==> config.mk <==
export PLATFORM = ihp-sg13g2
export DESIGN_NAME = uart_transmitter_flat
export DESIGN_NICKNAME = d
export VERILOG_FILES = /design/src/rtl/uart_pkg.sv /design/src/rtl/uart_transmitter_if.sv /design/src/rtl/uart_bit_timer.sv /design/src/rtl/uart_transmitter.sv /design/src/flat_wrapper.sv
export SDC_FILE = /design/constraint.sdc
export NUM_CORES = 1
export LEC_CHECK = 0
export ABC_AREA = 1
export BUFFER_PORTS_ARGS = -buffer_cell sg13g2_buf_2
export CAP_MARGIN = 20
export CORE_ASPECT_RATIO = 1.4
export CORE_MARGIN = 17
export CORE_UTILIZATION = 25
export DETAILED_ROUTE_END_ITERATION = 8
export PLACE_DENSITY = 0.38
export SYNTH_ARGS = -nofsm -noshare
export SYNTH_HDL_FRONTEND = slang
export SYNTH_HIERARCHICAL = 1
export SYNTH_SLANG_ARGS = --single-unit
export TNS_END_PERCENT = 1
==> constraint.sdc <==
create_clock -name Clk -period 1.75 [get_ports Clk]
set_input_delay 0.35 -clock Clk [delete_from_list [all_inputs] [get_ports Clk]]
set_output_delay 0.35 -clock Clk [all_outputs]
set_load 0.05 [all_outputs]
==> src/rtl/uart_pkg.sv <==
`default_nettype none
// ============================================================================
// Module      : uart_pkg
// Description : Shared UART definitions: frame state encoding (common to the
//               transmitter and receiver) and the default baud timing.
// Revision    : 1.0  initial release
// ============================================================================
package uart_pkg;

    // Bit-period counter width and reload value for the system baud rate
    // (reload = clk / baud - 1).
    localparam int         DEFAULT_N    = 5;
    localparam logic [4:0] DEFAULT_FULL = 5'd29;

    // Gray-style encoding shared with the receiver.
    typedef enum logic [1:0] {
        IDLE      = 2'b00,
        START_BIT = 2'b01,
        SENDING   = 2'b11,
        STOP_BIT  = 2'b10
    } uart_state_t;

endpackage
`default_nettype wire

==> src/rtl/uart_transmitter_if.sv <==
`default_nettype none
// ============================================================================
// Module      : uart_transmitter_if
// Description : Byte-write handshake and serial line of the UART transmitter.
//               master = byte producer, slave = transmitter.
// Revision    : 1.0  initial release
// ============================================================================
interface uart_transmitter_if;
    logic [7:0] Data;
    logic       Send;
    logic       Ready;
    logic       Busy;
    logic       Tx;

    modport master (output Data, output Send, input Ready, input Busy, input Tx);
    modport slave  (input Data, input Send, output Ready, output Busy, output Tx);
endinterface
`default_nettype wire

==> src/rtl/uart_bit_timer.sv <==
`default_nettype none
// ============================================================================
// Module      : uart_bit_timer
// Description : Bit-period down-counter. Load reloads FULL; Tick flags the
//               last clock of the current bit period (count == 0). The count
//               parks at zero instead of wrapping.
// Revision    : 1.0  initial release
// ============================================================================
module uart_bit_timer
    import uart_pkg::*;
#(
    parameter int           N    = DEFAULT_N,
    parameter logic [N-1:0] FULL = DEFAULT_FULL[N-1:0]
) (
    input  wire logic Clk,
    input  wire logic Reset,
    input  wire logic Load,
    output logic      Tick
);

    logic [N-1:0] count;

    // Reload at bit start, otherwise count down and hold at zero.
    always_ff @(posedge Clk or posedge Reset) begin
        if (Reset) begin
            count <= '0;
        end else if (Load) begin
            count <= FULL;
        end else if (count != '0) begin
            count <= count - 1'b1;
        end
    end

    assign Tick = (count == '0);

endmodule
`default_nettype wire

==> src/rtl/uart_transmitter.sv <==
`default_nettype none
// ============================================================================
// Module      : uart_transmitter
// Description : 8N1 UART transmitter, idle-high, LSB first, with a one-byte
//               holding register so frames can run back to back.
// Revision    : 1.0  initial release
// ============================================================================
module uart_transmitter
    import uart_pkg::*;
#(
    parameter int           N    = DEFAULT_N,
    parameter logic [N-1:0] FULL = DEFAULT_FULL[N-1:0]
) (
    input  wire logic         Clk,
    input  wire logic         Reset,
    uart_transmitter_if.slave bus
);

    uart_state_t state, state_next;
    logic [7:0]  shift, shift_next;
    logic [7:0]  hold, hold_next;
    logic        hold_full, hold_full_next;
    logic [2:0]  bit_count, bit_count_next;
    logic        tx, tx_next;
    logic        busy;
    logic        timer_load;
    logic        tick;
    logic        accept;

    // A write only lands when the holding register is empty.
    assign accept = bus.Send & ~hold_full;

    uart_bit_timer #(
        .N    (N),
        .FULL (FULL)
    ) u_bit_timer (
        .Clk   (Clk),
        .Reset (Reset),
        .Load  (timer_load),
        .Tick  (tick)
    );

    // State, datapath and line registers; reset drives the line high at once.
    always_ff @(posedge Clk or posedge Reset) begin
        if (Reset) begin
            state     <= IDLE;
            shift     <= '0;
            hold      <= '0;
            hold_full <= 1'b0;
            bit_count <= '0;
            tx        <= 1'b1;
            busy      <= 1'b0;
        end else begin
            state     <= state_next;
            shift     <= shift_next;
            hold      <= hold_next;
            hold_full <= hold_full_next;
            bit_count <= bit_count_next;
            tx        <= tx_next;
            busy      <= (state_next != IDLE);
        end
    end

    // Next-state logic: byte accept, frame sequencing and holding-register
    // hand-off. Accept and load never coincide since accept needs hold empty.
    always_comb begin
        state_next     = state;
        shift_next     = shift;
        hold_next      = hold;
        hold_full_next = hold_full;
        bit_count_next = bit_count;
        tx_next        = tx;
        timer_load     = 1'b0;

        if (accept) begin
            hold_next      = bus.Data;
            hold_full_next = 1'b1;
        end

        case (state)
            IDLE: begin
                if (hold_full) begin
                    shift_next     = hold;
                    hold_full_next = 1'b0;
                    tx_next        = 1'b0;
                    timer_load     = 1'b1;
                    state_next     = START_BIT;
                end
            end
            START_BIT: begin
                if (tick) begin
                    tx_next        = shift[0];
                    bit_count_next = 3'd0;
                    timer_load     = 1'b1;
                    state_next     = SENDING;
                end
            end
            SENDING: begin
                if (tick) begin
                    timer_load = 1'b1;
                    if (bit_count == 3'd7) begin
                        tx_next    = 1'b1;
                        state_next = STOP_BIT;
                    end else begin
                        shift_next     = shift >> 1;
                        tx_next        = shift[1];
                        bit_count_next = bit_count + 3'd1;
                    end
                end
            end
            STOP_BIT: begin
                if (tick) begin
                    if (hold_full) begin
                        // Chain straight into the next start bit: no idle gap.
                        shift_next     = hold;
                        hold_full_next = 1'b0;
                        tx_next        = 1'b0;
                        timer_load     = 1'b1;
                        state_next     = START_BIT;
                    end else begin
                        tx_next    = 1'b1;
                        state_next = IDLE;
                    end
                end
            end
            default: begin
                state_next = IDLE;
                tx_next    = 1'b1;
            end
        endcase
    end

    assign bus.Ready = ~hold_full;
    assign bus.Busy  = busy;
    assign bus.Tx    = tx;

endmodule
`default_nettype wire

==> src/flat_wrapper.sv <==
// flat-port wrapper written by rule: the top's interface ports become plain ports
module uart_transmitter_flat import uart_pkg::*;
#(
    parameter int           N    = DEFAULT_N,
    parameter logic [N-1:0] FULL = DEFAULT_FULL[N-1:0]
)
  (Clk, Reset, bus_Data, bus_Send, bus_Ready, bus_Busy, bus_Tx);
  uart_transmitter_if bus_i ();
  input  wire logic Clk;
  input  wire logic Reset;
  input wire logic [$bits(bus_i.Data)-1:0] bus_Data;
  input wire logic [$bits(bus_i.Send)-1:0] bus_Send;
  output wire logic [$bits(bus_i.Ready)-1:0] bus_Ready;
  output wire logic [$bits(bus_i.Busy)-1:0] bus_Busy;
  output wire logic [$bits(bus_i.Tx)-1:0] bus_Tx;
  assign bus_i.Data = bus_Data;
  assign bus_i.Send = bus_Send;
  assign bus_Ready = bus_i.Ready;
  assign bus_Busy = bus_i.Busy;
  assign bus_Tx = bus_i.Tx;
  uart_transmitter #(.N(N), .FULL(FULL)) u_core (.Clk(Clk), .Reset(Reset), .bus(bus_i));
endmodule
==> results.yml, run 1 <==
critical_path:
  r2r-start: "u_core/u_bit_timer/count[0]$_DFFE_PP0P_"
  setup.worst_path.end_class: "flop"
  critPathMaxFanout: 7
  regToRegSetupSlack_ns: 0.36
  startpoint_type: "flop"
  worst-setup-path-type: "flop to flop"
  crit_arrival_ns: 1.49
  crit_required_ns: 1.85
  crit_path_start: "u_core/u_bit_timer/count[0]$_DFFE_PP0P_"
clocking:
  clkSinkCount: 29
  cts_tree: "built"
  cts_resized: 0
  clk_latency_ns: 0.22
  cts.hold.buffers_added: 0
  cts-htree-levels: 3
  numCtsBuffers: 9
  cts-root-buf: "buf_4"
  cts_setup_buffers: 0
  clk_pin_slew_ns: 0.04
  clk_path_buf_depth: 2
timing:
  setup_viol: 0
  setup_ws_ns: 0.364
  fin_tns_setup_ns: 0
  rsz0062_at_grt: "false"
  worst_pin_slew_ns: 0.257
  maxSlewViolCount: 0
  skew_ns: 0.00408
  maxSlewHeadroom: 0.897
  period_needed_ns: 1.39
  drv_fanout: 0
  fmax_mhz: 722
  hold_viol: 0
  period_share: 0.792
pwr:
  vdd_drop_max_mv: 5.66
  power.density_nw_per_um2: 824
  p_total_uw: 2340
  leakage_uw: 0.446
drt:
  drc: 0
  postRouteWirelength_um: 4250
  ant_nets: 0
  vias_per_cell: 5.53
  vias: 1073
  first_iter_violations: 56
  post_drt_wl_per_cell_um: 21.9
  dr.pass1.iters: 4
job:
  cap_violations: 0
logic_synthesis:
  synth.distinct_cells: 20
  ys_ff_latch: 29
  ys_seq_area_frac: 0.559
  syn_area_um2: 2540
  syn-num-nets: 175
  yosys_warnings: 5
  postSynthAreaPerCell_um2: 15.5
  postSynthCellCount: 164
place:
  place.gp.congestion: 0.469
  port_buffers: 13
  dp_hpwl_um: 3320
  pre_cts_ws_ns: 0.370
grt:
  grt_pass1_wl_um: 7080
  grt_pass1_vias: 1127
  grt_max_degree: 9
  antenna_found_initial: 0
  grt.overflow.total: 0
  track_usage: 0.0379
cells_and_area:
  finalNetCount: 204
  drive_gt1_frac: 0.144
  final_core_util: 0.287
  num_antenna_cells: 0
  area_delta_synth_final_pct: 11.7
floorplanning:
  taps: 0
  rows: 31
  coreArea_um2: 9900
  die_w_um: 119
  ios: 14
  initial_utilization: 0.257
  die_h_um: 153
  die-area_um2: 18300
hold_path:
  hp-start: "u_core/bus.Tx$_DFFE_PP1P_"
  hold_path.class: "flop to flop"
run_status:
  status: "complete, no violations"
-- metal layers --
metal	routed length [µm]	part of all wire	vias up	track usage
Metal1	-	-	603	-
Metal2	2420	0.57	458	0.102
Metal3	1790	0.42	12	0.0550
Metal4	39	0.0092	0	0
Metal5	0	0	-	0
-- cells in the final DEF (no fill, tap or decap), drive strengths merged --
master	netlist	final
a21o	1	1
a21oi	9	9
and2	1	1
buf	3	30
dfrbpq	29	29
inv	25	28
mux2	6	6
nand2	43	43
nand2b	2	2
nand3	13	13
nand4	2	2
nor2	13	13
nor2b	4	4
nor3	2	2
o21ai	10	10
xor2	1	1
-- registers in the layout, indices dropped and copies added, names as in the netlist --
| name | flops |
|---|---|
| u_core/bit_count | 3 |
| u_core/bus.Busy | 1 |
| u_core/bus.Tx | 1 |
| u_core/hold | 8 |
| u_core/hold_full | 1 |
| u_core/shift | 8 |
| u_core/state | 2 |
| u_core/u_bit_timer/count | 5 |
-- cells in the mapped netlist, drive strengths merged --
master | instances | area, µm²
nand3 | 13 | 118
o21ai | 10 | 90.7
nor3 | 2 | 18.1
nand2 | 43 | 323
inv | 25 | 136
nor2b | 4 | 39.9
a21oi | 9 | 81.6
dfrbpq | 29 | 1420
and2 | 1 | 9.07
xor2 | 1 | 14.5
mux2 | 6 | 109
nor2 | 13 | 102
nand4 | 2 | 21.8
a21o | 1 | 12.7
buf | 3 | 25.4
nand2b | 2 | 18.1
-- critical path: stages (launching register included) --
cell,delay (ns)
dfrbpq_1,0.20
nor2_2,0.10
nand3_1,0.15
nor2b_2,0.13
inv_1,0.10
nand2_1,0.06
nand3_1,0.23
buf_1,0.18
nand3_1,0.06
nand2_1,0.06
-- power breakdown --
group          internal (µW)  total, µW  switching (µW)
logic                    252        585             333
clock network            193        359             166
registers               1280       1390             110
total                   1730       2340             609
-- cells by family (layout without fill, tap and decap cells) --
| kind of cell | count (synthesis) | count (layout) | synth area share |
|---|---|---|---|
| xor+xnor | 1 | 1 | 0.00571 |
| buf+inv | 28 | 58 | 0.0636 |
| mux | 6 | 6 | 0.0429 |
| flops | 29 | 29 | 0.559 |
| simple gates | 80 | 80 | 0.256 |
| compound gates | 20 | 20 | 0.0729 |
-- final cells by class --
type | instances | area, µm²
Clock buffer | 9 | 131
Clock inverter | 3 | 16.3
Fill cell | 701 | 7060
Inverter | 25 | 136
Multi-Input combinational cell | 107 | 958
Sequential cell | 29 | 1420
Timing Repair Buffer | 21 | 176
-- stage by stage --
step                std cells  area (µm²)  hold slack [ns]
detailed placement        182        2690            0.286
global placement          182        2690            0.287
floorplan                 164        2540            0.261
global route              194        2840            0.282
CTS                       194        2840            0.288
finish                    194        2840            0.293
-- worst paths after layout --
kind / end / depth (start not counted)
setup / recovery: u_core/shift[3]$_DFFE_PP0P_ / 9
hold / removal: u_core/bus.Tx$_DFFE_PP1P_ / 2
setup reg to reg: u_core/shift[3]$_DFFE_PP0P_ / 9
hold reg to reg: u_core/bus.Tx$_DFFE_PP1P_ / 2
max in group asynchronous: u_core/bus.Tx$_DFFE_PP1P_ / 3
min in group asynchronous: u_core/u_bit_timer/count[1]$_DFFE_PP0P_ / 2
(Power assumes the default switching activity.)
==> run 2, diff against run 1 <==
ABC_AREA = 0   (was 1)
clock period = 1.3 ns   (was 1.75 ns; I/O delays follow)
==> run 2 against run 1 <==
Clock power rose by 34%. Cell count fell by 25%. Core utilization rose by 0.29 points. Global-route usage fell by 0.35 points. Power fell by 24%. Via count fell by 17%. Clock skew rose by 0.0039 ns. Critical endpoint is now u_core/u_bit_timer/count[2]$_DFFE_PP0P_. Largest power group unchanged.
==> results.yml, run 2 <==
run_status:
  status: "complete, no violations"
job:
  cap_violations: 0
critical_path:
  crit_chain: "or3_2 -> nor2b_2 -> buf_2 -> a21oi_1 -> nor2_1 -> inv_1 -> and2_1 -> o21ai_1"
  critPathMaxFanout: 7
  regToRegSetupSlack_ns: 0.14
  cp_slowest_stage_delay_ns: 0.22
  crit_required_ns: 1.39
  setup.worst_path.end_class: "flop"
  slowest_stage: "or3_2"
  reg2regPathDepth: 8
  worst-setup-path-type: "flop to flop"
  startpoint_type: "flop"
  crit_arrival_ns: 1.25
timing:
  setup_viol: 0
  rsz0062_at_grt: "false"
  period_share: 0.889
  fmax_mhz: 866
  maxSlewViolCount: 0
  fin_tns_setup_ns: 0
  drv_fanout: 0
  period_needed_ns: 1.16
  skew_ns: 0.00796
  hold_viol: 0
  worst_pin_slew_ns: 0.251
  maxSlewHeadroom: 0.900
floorplanning:
  taps: 0
  die_h_um: 151
  die-area_um2: 17600
  die_w_um: 117
  initial_utilization: 0.259
  rows: 30
  ios: 14
  coreArea_um2: 9360
clocking:
  clk_latency_ns: 0.22
  cts-htree-levels: 3
  cts-root-buf: "buf_4"
  cts.hold.buffers_added: 0
  numCtsBuffers: 9
  cts_tree: "built"
  clk_pin_slew_ns: 0.04
  clk_path_buf_depth: 2
  clkSinkCount: 29
grt:
  grt.overflow.total: 0
  grt_pass1_vias: 1022
  grt_max_degree: 9
  antenna_found_initial: 0
  grt_pass1_wl_um: 6210
  track_usage: 0.0344
logic_synthesis:
  syn_area_um2: 2420
  synth.distinct_cells: 21
  ys_seq_area_frac: 0.586
  yosys-top-cells-area: "dfrbpq_1, mux2_1, o21ai_1, nand2_1, a21oi_1"
  syn-num-nets: 126
  postSynthCellCount: 115
  synth_flop_cell: "dfrbpq_1"
  synth_common_cells: "dfrbpq_1, mux2_1, o21ai_1, inv_1, nand2_1"
  ys_ff_latch: 29
  yosysTopAreaCell: "dfrbpq_1"
  postSynthAreaPerCell_um2: 21.1
  synth_top_area_frac: 0.586
  yosys_warnings: 5
  yosysMostFrequentCell: "dfrbpq_1"
cells_and_area:
  layout_common_cells: "dfrbpq_1, mux2_1, buf_2, inv_1, o21ai_1"
  regArea_um2: 1420
  final_area_um2: 2710
  area_delta_synth_final_pct: 11.8
  final_common_cell: "dfrbpq_1"
  multiInputGateArea_um2: 911
  reg.largest.list: "u_core/hold x8, u_core/shift x8, u_core/u_bit_timer/count x5"
  finalNetCount: 156
  num_antenna_cells: 0
  drive_gt1_frac: 0.219
  fill_cells: 636
drt:
  vias_per_cell: 6.10
  first_iter_violations: 39
  post_drt_wl_per_cell_um: 25.5
  vias: 890
  ant_nets: 0
  metal4_length_um: 49
  wl_metal3_um: 1690
  dr.pass1.iters: 4
  postRouteWirelength_um: 3730
  metal2_length_um: 1990
  drc: 0
place:
  dpl_cell_area_um2: 2560
  dp_hpwl_um: 2790
  port_buffers: 13
  place.gp.congestion: 0.486
hold_path:
  hold_depth: 2
  hold_path.class: "input pin to flop"
pwr:
  leakage_uw: 0.425
  vdd_drop_max_mv: 2.45
  p_total_uw: 1780
  power.density_nw_per_um2: 655
run 2: critical path, delay by kind of cell, from the launching register on:
kind	cells	cell delay, ns
flip-flops	1	0.21
AO/OA/AOI/OAI	2	0.08
buffers and inverters	2	0.23
AND/OR/NAND/NOR	4	0.51
run 2: final timing paths:
check	startpoint	endpoint
max in group asynchronous	Reset	u_core/hold[4]$_DFFE_PP0P_
min in group asynchronous	Reset	u_core/u_bit_timer/count[3]$_DFFE_PP0P_
setup reg to reg	u_core/u_bit_timer/count[0]$_DFFE_PP0P_	u_core/u_bit_timer/count[2]$_DFFE_PP0P_
setup / recovery	u_core/u_bit_timer/count[0]$_DFFE_PP0P_	u_core/u_bit_timer/count[2]$_DFFE_PP0P_
hold reg to reg	u_core/shift[7]$_DFFE_PP0P_	u_core/shift[7]$_DFFE_PP0P_
hold / removal	bus_Data[0]	u_core/hold[0]$_DFFE_PP0P_
run 2: per-layer routing:
metal,share of wire,track usage
Metal2,0.53,0.0872
Metal3,0.45,0.0549
Metal4,0.013,0
Metal5,0,0
run 2: cells by family after synthesis:
group	synth area share
flip-flops	0.586
buffers and inverters	0.0397
AO/OA/AOI/OAI	0.0830
multiplexers	0.180
AND/OR/NAND/NOR	0.112
run 2: per-stage QoR:
stage          worst slack, ns  utilization  cells  hold WS (ns)
6_report                 0.145        0.290    146         0.229
5_1_grt                 0.0288        0.290    146         0.205
4_1_cts                 0.0496        0.289    146         0.215
3_5_place_dp            0.0563        0.273    134         0.290
3_3_place_gp             0.108        0.273    134         0.284
2_1_floorplan            0.119            -    115         0.262
run 2: layout make-up:
| class | count | area share |
|---|---|---|
| Multi-Input combinational cell | 75 | 0.336 |
| Clock buffer | 9 | 0.0482 |
| Sequential cell | 29 | 0.524 |
| Inverter | 9 | 0.0181 |
| Clock inverter | 3 | 0.00602 |
| Timing Repair Buffer | 21 | 0.0676 |
run 2: what timing repair did:
action,4_1_cts,5_1_grt
setup endpoints to repair,0,7
endpoints found under the hold margin,0,0
resized for setup,0,2
setup buffers,0,0
run 2: power by group:
| part | total, µW | internal, µW | switching, µW |
|---|---|---|---|
| combinational | 58.9 | 34.5 | 24.4 |
| sequential | 1230 | 1220 | 14.3 |
| clock | 482 | 259 | 222 |
==> run 3, diff against run 2 <==
--- a/config.mk
+++ b/config.mk
@@ -17,3 +17,2 @@
 export SYNTH_HDL_FRONTEND = slang
-export SYNTH_HIERARCHICAL = 1
 export SYNTH_SLANG_ARGS = --single-unit
==> constraint.sdc (replaced) <==
create_clock -name Clk -period 1.3 [get_ports Clk]
set_input_delay 0.065 -clock Clk [delete_from_list [all_inputs] [get_ports Clk]]
set_output_delay 0.065 -clock Clk [all_outputs]
set_load 0.05 [all_outputs]
==> run 3 against run 2 <==
Cell count increased by 10%. Fmax down 0.86%. Critical path depth fell by 3. Critical endpoint is now u_core.shift[7]$_DFFE_PP0P_. Register-to-register slack barely moved.
==> results.yml, run 3 <==
run_status:
  status: "complete, no violations"
critical_path:
  cp_slowest_stage_delay_ns: 0.26
  critPathMaxFanout: 8
  cp_num_buf_inv: 1
  crit_required_ns: 1.37
  startpoint_type: "flop"
  crit_chain: "buf_1 -> or3_1 -> o21ai_1 -> a21oi_1 -> a221oi_1"
  slowest_stage: "or3_1"
  worst-setup-path-type: "flop to flop"
  crit_arrival_ns: 1.24
  setup.worst_path.end_class: "flop"
  path_delay_family: "compound AO/OA/AOI/OAI gates"
timing:
  rsz0062_at_grt: "false"
  worst_pin_slew_ns: 0.253
  hold_viol: 0
  fmax_mhz: 858
  setup_viol: 0
  maxSlewViolCount: 0
  fin_tns_setup_ns: 0
  period_needed_ns: 1.17
  skew_ns: 0.00589
  drv_fanout: 0
  period_share: 0.896
  maxSlewHeadroom: 0.899
  hold-worst-slack_ns: 0.0334
grt:
  antenna_found_initial: 0
  grt_max_degree: 9
  track_usage: 0.0361
  grt.overflow.total: 0
  grt_pass1_vias: 1106
  grt_pass1_wl_um: 6960
logic_synthesis:
  yosysTopAreaCell: "dfrbpq_1"
  ys_seq_area_frac: 0.559
  syn_area_um2: 2540
  yosys_warnings: 1
  ys_ff_latch: 29
  synth.distinct_cells: 24
  synth_top_area_frac: 0.559
  yosys-top-cells-area: "dfrbpq_1, mux2_1, o21ai_1, a21oi_1, nand2_1"
  yosysMostFrequentCell: "dfrbpq_1"
  postSynthAreaPerCell_um2: 20.0
  syn-num-nets: 138
  postSynthCellCount: 127
  synth_flop_cell: "dfrbpq_1"
  synth_common_cells: "dfrbpq_1, mux2_1, o21ai_1, nand2_1, inv_1"
clocking:
  numCtsBuffers: 9
  clk_latency_ns: 0.22
  clk_path_buf_depth: 2
  cts.hold.buffers_added: 0
  clk_pin_slew_ns: 0.04
  cts_tree: "built"
  cts-htree-levels: 3
  cts-root-buf: "buf_4"
  clkSinkCount: 29
  cts_resized: 0
cells_and_area:
  drive_gt1_frac: 0.186
  area_delta_synth_final_pct: 11.9
  layout_common_cells: "dfrbpq_1, mux2_1, buf_2, inv_1, o21ai_1"
  final_common_cell: "dfrbpq_1"
  finalNetCount: 171
  num_antenna_cells: 0
  final_area_um2: 2840
  reg.largest.list: "u_core.hold x8, u_core.shift x8, u_core.u_bit_timer.count x5"
drt:
  dr.pass1.iters: 4
  vias: 1001
  vias_per_cell: 6.22
  post_drt_wl_per_cell_um: 25.8
  postRouteWirelength_um: 4160
  ant_nets: 0
  first_iter_violations: 34
  drc: 0
pwr:
  vdd_drop_max_mv: 4.50
  p_total_uw: 1770
  leakage_uw: 0.450
  power.density_nw_per_um2: 623
floorplanning:
  die_h_um: 153
  taps: 0
  die-area_um2: 18300
  rows: 31
  ios: 14
  coreArea_um2: 9900
  initial_utilization: 0.257
  die_w_um: 119
hold_path:
  hold_path.class: "input pin to flop"
place:
  place.gp.congestion: 0.486
  port_buffers: 13
  dp_hpwl_um: 3210
  dpl_cell_area_um2: 2670
job:
  cap_violations: 0
-- run 3: cell count changes after synthesis, moves of 2 or more --
cell | before | now
nor2b_1 | 3 | 1
o21ai_1 | 10 | 12
nor2_1 | 4 | 7
or2_2 | 0 | 2
buf_4 | 0 | 2
nor3_1 | 1 | 3
or3_2 | 2 | 0
and2_1 | 2 | 4
-- run 3: layout make-up --
type | instances | area (µm²)
clock buffer | 9 | 131
clock inverter | 3 | 16.3
fill | 678 | 7060
inverter | 9 | 49.0
multi-input combinational | 85 | 994
sequential | 29 | 1420
timing repair buffer | 26 | 230
-- run 3: power breakdown --
group / total, µW / switching, µW / internal, µW
Combinational: 60.5 / 25.2 / 35.3
Sequential: 1230 / 13.7 / 1220
Clock: 475 / 215 / 259
Total: 1770 / 254 / 1510
-- run 3: cell families (layout without fill, tap and decap cells) --
family,Yosys count,count (layout),synth area share
and+or+nand+nor,37,37,0.130
buffers and inverters,13,47,0.0493
DFF,29,29,0.559
muxes,23,23,0.164
AOI/OAI and AO/OA,25,25,0.0971
-- run 3: through the flow --
step	cells	utilization	worst slack (ns)
after CTS	160	0.285	0.00948
after detailed placement	148	0.270	0.0231
after global placement	148	0.270	0.0244
final	161	0.287	0.135
after global routing	161	0.287	0.0196
after floorplan	127	-	0.331
-- run 3: path summary, 6_finish.rpt --
kind	from	to	slack, ns	depth (start not counted)
max	u_core.u_bit_timer.count[0]$_DFFE_PP0P_	u_core.shift[7]$_DFFE_PP0P_	0.13	5
min	bus_Data[5]	u_core.hold[5]$_DFFE_PP0P_	0.03	2
max reg2reg	u_core.u_bit_timer.count[0]$_DFFE_PP0P_	u_core.shift[7]$_DFFE_PP0P_	0.13	5
min reg2reg	u_core.shift[7]$_DFFE_PP0P_	u_core.shift[7]$_DFFE_PP0P_	0.31	2
max in group asynchronous	Reset	u_core.u_bit_timer.count[0]$_DFFE_PP0P_	0.75	4
min in group asynchronous	Reset	u_core.hold[6]$_DFFE_PP0P_	0.21	2
-- run 3: worst register-to-register path, delay by kind of cell (launching register included) --
kind / cells / stage delay, ns
buf+inv: 1 / 0.09
simple gates: 1 / 0.26
flops: 1 / 0.18
compound gates: 3 / 0.49
-- run 3: layer usage --
layer   track usage  routed length, µm  part of all wire  vias up
Metal3       0.0550               1780              0.43       24
Metal5            0                  0                 0        -
Metal4            0                154             0.037        0
Metal1            -                  -                 -      536
Metal2       0.0932               2220              0.53      441
-- run 3: what timing repair did --
item                       CTS  global route
hold endpoints to repair     0             0
setup buffers                0             1
setup endpoints to repair    0             7
